### src/rtl/mem_arb_pkg.sv
// Shared types and constants for the MSC-16 two-port memory arbiter.
package mem_arb_pkg;

  localparam int unsigned DEF_AW = 16;
  localparam int unsigned DEF_DW = 16;

  localparam logic PORT_IFETCH = 1'b0;
  localparam logic PORT_LSU    = 1'b1;

  typedef enum logic [2:0] {
    IDLE  = 3'd0,
    ISSUE = 3'd1,
    WAIT  = 3'd2,
    CAPT  = 3'd3,
    RESP  = 3'd4
  } state_e;

endpackage

### src/rtl/rr_arb2.sv
// Combinational two-requester round-robin picker; gnt is one-hot or zero.
module rr_arb2 (
  input  logic [1:0] req,
  input  logic       last,
  output logic [1:0] gnt
);

  // A tie goes to the port that is not 'last'; a lone request wins outright.
  always_comb begin
    gnt = req;
    if (&req) begin
      gnt = last ? 2'b01 : 2'b10;
    end
  end

endmodule

### src/rtl/mem_arbiter.sv
// Shares the MSC-16 memory port between instruction fetch (port 0) and
// load/store (port 1); one transaction in flight, sequenced through the
// controller's fixed read latency.
module mem_arbiter
  import mem_arb_pkg::*;
#(
  parameter int unsigned AW        = DEF_AW,
  parameter int unsigned DW        = DEF_DW,
  parameter int unsigned READ_WAIT = 1
) (
  input  logic          clk,
  input  logic          rstn,
  input  logic          p0_valid,
  output logic          p0_ready,
  input  logic          p0_we,
  input  logic [AW-1:0] p0_addr,
  input  logic [DW-1:0] p0_wdata,
  output logic          p0_done,
  output logic [DW-1:0] p0_rdata,
  input  logic          p1_valid,
  output logic          p1_ready,
  input  logic          p1_we,
  input  logic [AW-1:0] p1_addr,
  input  logic [DW-1:0] p1_wdata,
  output logic          p1_done,
  output logic [DW-1:0] p1_rdata,
  output logic          mem_en,
  output logic          mem_we,
  output logic [AW-1:0] mem_addr,
  output logic [DW-1:0] mem_wdata,
  input  logic [DW-1:0] mem_rdata
);

  localparam int unsigned   CW        = (READ_WAIT > 1) ? $clog2(READ_WAIT) : 1;
  localparam logic [CW-1:0] WAIT_LAST = CW'(READ_WAIT - 1);

  state_e          state_q, state_d;
  logic            last_q, last_d;
  logic            port_q, port_d;
  logic [CW-1:0]   cnt_q, cnt_d;
  logic            mem_en_q, mem_en_d;
  logic            mem_we_q, mem_we_d;
  logic [AW-1:0]   mem_addr_q, mem_addr_d;
  logic [DW-1:0]   mem_wdata_q, mem_wdata_d;
  logic            p0_done_q, p0_done_d;
  logic            p1_done_q, p1_done_d;
  logic [DW-1:0]   p0_rdata_q, p0_rdata_d;
  logic [DW-1:0]   p1_rdata_q, p1_rdata_d;

  logic [1:0]      req;
  logic [1:0]      gnt;

  assign req = {p1_valid, p0_valid};

  rr_arb2 u_rr_arb2 (
    .req  (req),
    .last (last_q),
    .gnt  (gnt)
  );

  // Grants are only offered while idle.
  assign p0_ready = (state_q == IDLE) & gnt[0];
  assign p1_ready = (state_q == IDLE) & gnt[1];

  // Next-state and registered-output logic.
  always_comb begin
    state_d     = state_q;
    last_d      = last_q;
    port_d      = port_q;
    cnt_d       = cnt_q;
    mem_en_d    = mem_en_q;
    mem_we_d    = mem_we_q;
    mem_addr_d  = mem_addr_q;
    mem_wdata_d = mem_wdata_q;
    p0_done_d   = 1'b0;
    p1_done_d   = 1'b0;
    p0_rdata_d  = p0_rdata_q;
    p1_rdata_d  = p1_rdata_q;

    case (state_q)
      IDLE: begin
        if (|gnt) begin
          port_d      = gnt[1] ? PORT_LSU : PORT_IFETCH;
          if (&req) begin
            last_d = gnt[1] ? PORT_LSU : PORT_IFETCH;
          end
          mem_en_d    = 1'b1;
          mem_we_d    = gnt[1] ? p1_we    : p0_we;
          mem_addr_d  = gnt[1] ? p1_addr  : p0_addr;
          mem_wdata_d = gnt[1] ? p1_wdata : p0_wdata;
          state_d     = ISSUE;
        end
      end
      ISSUE: begin
        mem_we_d = 1'b0;
        if (mem_we_q) begin
          mem_en_d  = 1'b0;
          p0_done_d = (port_q == PORT_IFETCH);
          p1_done_d = (port_q == PORT_LSU);
          state_d   = RESP;
        end else begin
          cnt_d   = '0;
          state_d = WAIT;
        end
      end
      WAIT: begin
        if (cnt_q == WAIT_LAST) begin
          state_d = CAPT;
        end else begin
          cnt_d = cnt_q + CW'(1);
        end
      end
      CAPT: begin
        // Read data is only sampled while the controller is still enabled.
        if (port_q == PORT_LSU) begin
          p1_rdata_d = mem_rdata;
        end else begin
          p0_rdata_d = mem_rdata;
        end
        mem_en_d  = 1'b0;
        p0_done_d = (port_q == PORT_IFETCH);
        p1_done_d = (port_q == PORT_LSU);
        state_d   = RESP;
      end
      RESP: begin
        state_d = IDLE;
      end
      default: begin
        state_d = IDLE;
      end
    endcase
  end

  // State and output registers with synchronous active-low reset.
  always_ff @(posedge clk) begin
    if (!rstn) begin
      state_q     <= IDLE;
      last_q      <= PORT_LSU;
      port_q      <= PORT_IFETCH;
      cnt_q       <= '0;
      mem_en_q    <= 1'b0;
      mem_we_q    <= 1'b0;
      mem_addr_q  <= '0;
      mem_wdata_q <= '0;
      p0_done_q   <= 1'b0;
      p1_done_q   <= 1'b0;
      p0_rdata_q  <= '0;
      p1_rdata_q  <= '0;
    end else begin
      state_q     <= state_d;
      last_q      <= last_d;
      port_q      <= port_d;
      cnt_q       <= cnt_d;
      mem_en_q    <= mem_en_d;
      mem_we_q    <= mem_we_d;
      mem_addr_q  <= mem_addr_d;
      mem_wdata_q <= mem_wdata_d;
      p0_done_q   <= p0_done_d;
      p1_done_q   <= p1_done_d;
      p0_rdata_q  <= p0_rdata_d;
      p1_rdata_q  <= p1_rdata_d;
    end
  end

  assign mem_en    = mem_en_q;
  assign mem_we    = mem_we_q;
  assign mem_addr  = mem_addr_q;
  assign mem_wdata = mem_wdata_q;
  assign p0_done   = p0_done_q;
  assign p1_done   = p1_done_q;
  assign p0_rdata  = p0_rdata_q;
  assign p1_rdata  = p1_rdata_q;

endmodule

### config.mk
export PLATFORM = ihp-sg13g2
export DESIGN_NAME = mem_arbiter
export DESIGN_NICKNAME = d
export VERILOG_FILES = /design/src/rtl/mem_arb_pkg.sv /design/src/rtl/rr_arb2.sv /design/src/rtl/mem_arbiter.sv
export SDC_FILE = /design/constraint.sdc
export NUM_CORES = 1
export LEC_CHECK = 0
export BUFFER_PORTS_ARGS = -buffer_cell sg13g2_buf_2
export CELL_PAD_IN_SITES_DETAIL_PLACEMENT = 0
export CELL_PAD_IN_SITES_GLOBAL_PLACEMENT = 2
export CORE_MARGIN = 20
export CORE_UTILIZATION = 25
export DETAILED_ROUTE_END_ITERATION = 10
export GPL_TIMING_DRIVEN = 0
export PLACE_DENSITY_LB_ADDON = 0.1
export SYNTH_ARGS = -nofsm -noshare
export SYNTH_HDL_FRONTEND = slang
export SYNTH_SLANG_ARGS = --single-unit
### constraint.sdc
create_clock -name clk -period 1 [get_ports clk]
set_input_delay 0.05 -clock clk [delete_from_list [all_inputs] [get_ports clk]]
set_output_delay 0.05 -clock clk [all_outputs]
set_load 0.01 [all_outputs]
==> impl_results.rst <==
.. list-table::
   :header-rows: 1

   * - Metric
     - Value
   * - Status
     - finished with violations
   * - Violations in the final reports
     - negative hold slack, max-fanout violations, negative setup slack
   * - F_max
     - between 900 and 1000 MHz
   * - Routability-driven placement congestion ratio
     - roughly 0.57
   * - Largest buffer count on any clock path
     - 2
   * - Final setup viols
     - 59
   * - Core box area
     - approximately 26000 um^2
   * - Final net count
     - between 800 and 900
   * - Max-fanout violation count
     - 1
   * - Critical Path RT
     - 1.17 ns
   * - Class of the most critical hold timing path
     - in -> reg
   * - Tap cell instance count
     - 0
   * - Reg-to-reg critical path startpoint
     - state_q[2]$_SDFFE_PN0P_
   * - Critical Path Source Type
     - flip-flop
   * - Sum of routed wire length over all layers
     - roughly 20000 um
   * - FF-to-FF path depth
     - 8
   * - Total Die Area
     - about 41000 um^2
   * - VDD IR-drop max
     - slightly above 0.03 V
   * - Part of the Yosys area used for sequential elements
     - 0.5478
   * - Post-synthesis cell count
     - 369
   * - Count of pins on the block boundary
     - 156
   * - Endpoint of the worst hold-timing path
     - mem_addr[15]$_SDFFE_PN0P_
   * - Number of global-route vias before repair
     - a little under 4000
   * - Crit path DAT
     - approximately 1.2 ns
   * - Area growth from synthesis to layout
     - 70.43%
   * - Summed negative setup slack over all endpoints
     - -1.052 ns
   * - Ratio of routed vias to standard cells
     - a little over 5
   * - Clock Sinks
     - 73
   * - Areal power density over the cells
     - between 800 and 900 nW/um^2
   * - Share of post-route cells with drive strength above 1
     - 0.3454
   * - CTS root buf
     - sg13g2_buf_8
   * - Time the final worst path needs with I/O delays and setup
     - 1.041 ns
   * - Wire length of the first global-routing pass
     - around 29000 um
   * - Quantity of I/O buffers inserted on ports
     - 154
   * - Max-cap violation count
     - 0
   * - First element of the critical path
     - state_q[2]$_SDFFE_PN0P_
   * - Total global routing overflow
     - 0
   * - Final Non-Filler Cells
     - between 700 and 800
   * - RSZ-0062 raised after global routing
     - true
   * - Post-Synthesis Mean Instance Area
     - between 15 and 20 um^2
   * - Number of antenna violations at the first check in global routing
     - 0
   * - DRT iter0 DRCs
     - roughly 120
   * - Average wire per cell in the routed design
     - roughly 28 um
   * - Remaining routing DRC violations
     - 0
   * - Height of the chip
     - ~200 um
   * - Final cycle utilization of the critical path
     - 1.041
   * - Placed wire-length estimate
     - 15760 um
   * - Effective utilization at floorplan
     - 0.2550
   * - Number of warnings issued by yosys
     - 1
   * - Final hold viol count
     - 1
   * - Clock-pin slew on the worst setup and hold paths
     - about 0.030 ns
   * - Hold Crit Depth
     - 3
   * - Number of levels the H-tree was split into
     - 4
   * - Unique masters post-synth
     - 23
   * - Normalized max-slew margin
     - 0.9067
   * - First-pass iteration count of the detailed router
     - 4
   * - Total number of placement rows
     - 42
   * - Register bit total from synthesis
     - between 70 and 80
   * - Clock tree from TritonCTS
     - done
   * - Critical path endpoint category
     - flip-flop
   * - Clock latency reported for the late side of the worst-skew pair
     - ~0.30 ns
   * - Remaining antenna violation count after routing
     - 0
   * - Final max-slew violation count
     - 0
   * - Least setup slack across all paths after layout
     - -0.04057 ns
   * - Via count
     - roughly 3600
   * - Horizontal extent of the die
     - 201.6 um
   * - Reg2Reg Capture Point
     - mem_wdata[11]$_SDFFE_PN0P_
   * - Least-Margin Pin Slew
     - roughly 0.23 ns
   * - Final hold slack
     - -0.001886 ns
   * - Pin count of the biggest net entering global routing
     - 17
   * - Dpl cells
     - 625
   * - Number of antenna diodes
     - 0
   * - Worst setup slack for register-to-register paths
     - -0.04 ns
   * - Number of CTS-inserted buffers
     - 17
   * - Crit Path Category
     - reg -> reg
   * - Area of the mapped netlist
     - about 6500 um^2
   * - All-layer global routing usage
     - 0.06739
   * - Top fanout value on the critical path
     - 8
   * - Final clock skew
     - 0.005190 ns
   * - Leak pwr
     - just under 1 uW
   * - Hold path startpoint
     - p0_addr[15]
worst max path at each step:
| stage | slack, ns | cells after the start | to |
|---|---|---|---|
| 2_1_floorplan | 0.06 | 7 | mem_we$_SDFFE_PN0P_ |
| 3_3_place_gp | -0.11 | 5 | p1_rdata[8]$_SDFFE_PN0P_ |
| 3_5_place_dp | -0.49 | 9 | mem_addr[2]$_SDFFE_PN0P_ |
| 4_1_cts | -0.11 | 9 | mem_addr[2]$_SDFFE_PN0P_ |
| 5_1_grt | -0.12 | 8 | mem_wdata[11]$_SDFFE_PN0P_ |
| 6_report | -0.04 | 8 | mem_wdata[11]$_SDFFE_PN0P_ |
registers in the layout, indices dropped and copies added (netlist names):
register	flops
p1_done	1
p0_done	1
mem_en	1
p0_rdata	16
state_q	3
mem_wdata	16
mem_we	1
last_q	1
port_q	1
p1_rdata	16
mem_addr	16
critical path: stages, from the launching register on:
cell and delay (ns):
sg13g2_dfrbpq_2 0.19, sg13g2_nor3_2 0.12, sg13g2_buf_8 0.10, sg13g2_nor2b_2 0.11
sg13g2_buf_8 0.10, sg13g2_buf_16 0.08, sg13g2_buf_16 0.07, sg13g2_o21ai_1 0.06
sg13g2_a21oi_1 0.08
layout by cell type, fill, tap and decap left out, drive strengths merged:
| master | Yosys | routed |
|---|---|---|
| a21oi | 68 | 68 |
| nand3 | 1 | 1 |
| nor3 | 6 | 6 |
| nor2 | 8 | 8 |
| nor4 | 1 | 1 |
| and2 | 2 | 2 |
| xor2 | 1 | 1 |
| and3 | 1 | 1 |
| tiehi | 1 | 73 |
| dlygate4sd3 | 0 | 45 |
| dfrbpq | 73 | 73 |
| inv | 4 | 11 |
| o21ai | 68 | 68 |
| buf | 32 | 260 |
| nand2b | 34 | 34 |
| nor2b | 2 | 2 |
| nand2 | 34 | 34 |
| nand3b | 33 | 33 |
timing repair:
| item | 4_1_cts | 5_1_grt |
|---|---|---|
| hold endpoints to repair | 59 | 1 |
| pin swaps | 14 | 16 |
| hold buffers | 44 | 1 |
| resized for setup | 64 | 29 |
| setup buffers | 18 | 11 |
| setup endpoints to repair | 69 | 69 |
Yosys cell counts, drive strengths merged:
cell,n,area share
and3,1,0.0019
nor2,8,0.0089
nand3b,33,0.064
nor2b,2,0.0033
inv,4,0.0033
a21oi,68,0.094
buf,32,0.075
nand2b,34,0.048
xor2,1,0.0022
o21ai,68,0.094
tiehi,1,0.0011
and2,2,0.0028
nor3,6,0.012
dfrbpq,73,0.55
nor4,1,0.0017
nand2,34,0.038
nand3,1,0.0014
through the flow:
step	utilization	hold slack, ns	setup slack [ns]	instance area (um^2)	total power, uW
2_1_floorplan	-	0.1552	0.05941	7051	4934
3_3_place_gp	0.3299	0.2307	-0.1059	8448	5406
3_5_place_dp	0.3384	0.2328	-0.4863	8666	5464
4_1_cts	0.4258	0.001004	-0.1110	10900	9312
5_1_grt	0.4345	-0.008328	-0.1178	11130	9630
6_report	0.4345	-0.001886	-0.04057	11130	9258
cell type report:
| class | instances | area (um^2) |
|---|---|---|
| fill | 1610 | 14480 |
| buffer | 32 | 575.2 |
| clock inverter | 7 | 38.10 |
| inverter | 4 | 21.77 |
| tie | 73 | 529.8 |
| timing repair buffer | 256 | 3083 |
| clock buffer | 17 | 749.3 |
| multi-input combinational | 259 | 2546 |
| sequential | 73 | 3583 |
logic make-up after synthesis:
| logic type | synth area share |
|---|---|
| compound gates | 0.1890 |
| flops | 0.5478 |
| buf+inv | 0.07810 |
| xor+xnor | 0.002223 |
| other cells | 0.001112 |
| simple gates | 0.1818 |
routing by layer:
metal	routed length, um	track usage	vias up
Metal5	0	0	-
Metal3	8772	0.1088	37
Metal4	116	0	0
Metal1	-	-	1968
Metal2	11170	0.1668	1622
report_power, final:
group	switching [uW]	total, uW	internal, uW
Clock	1050	3460	2410
Combinational	637	1460	820
Sequential	84.4	4340	4260
No activity file was read; power rests on OpenSTA's default activity.
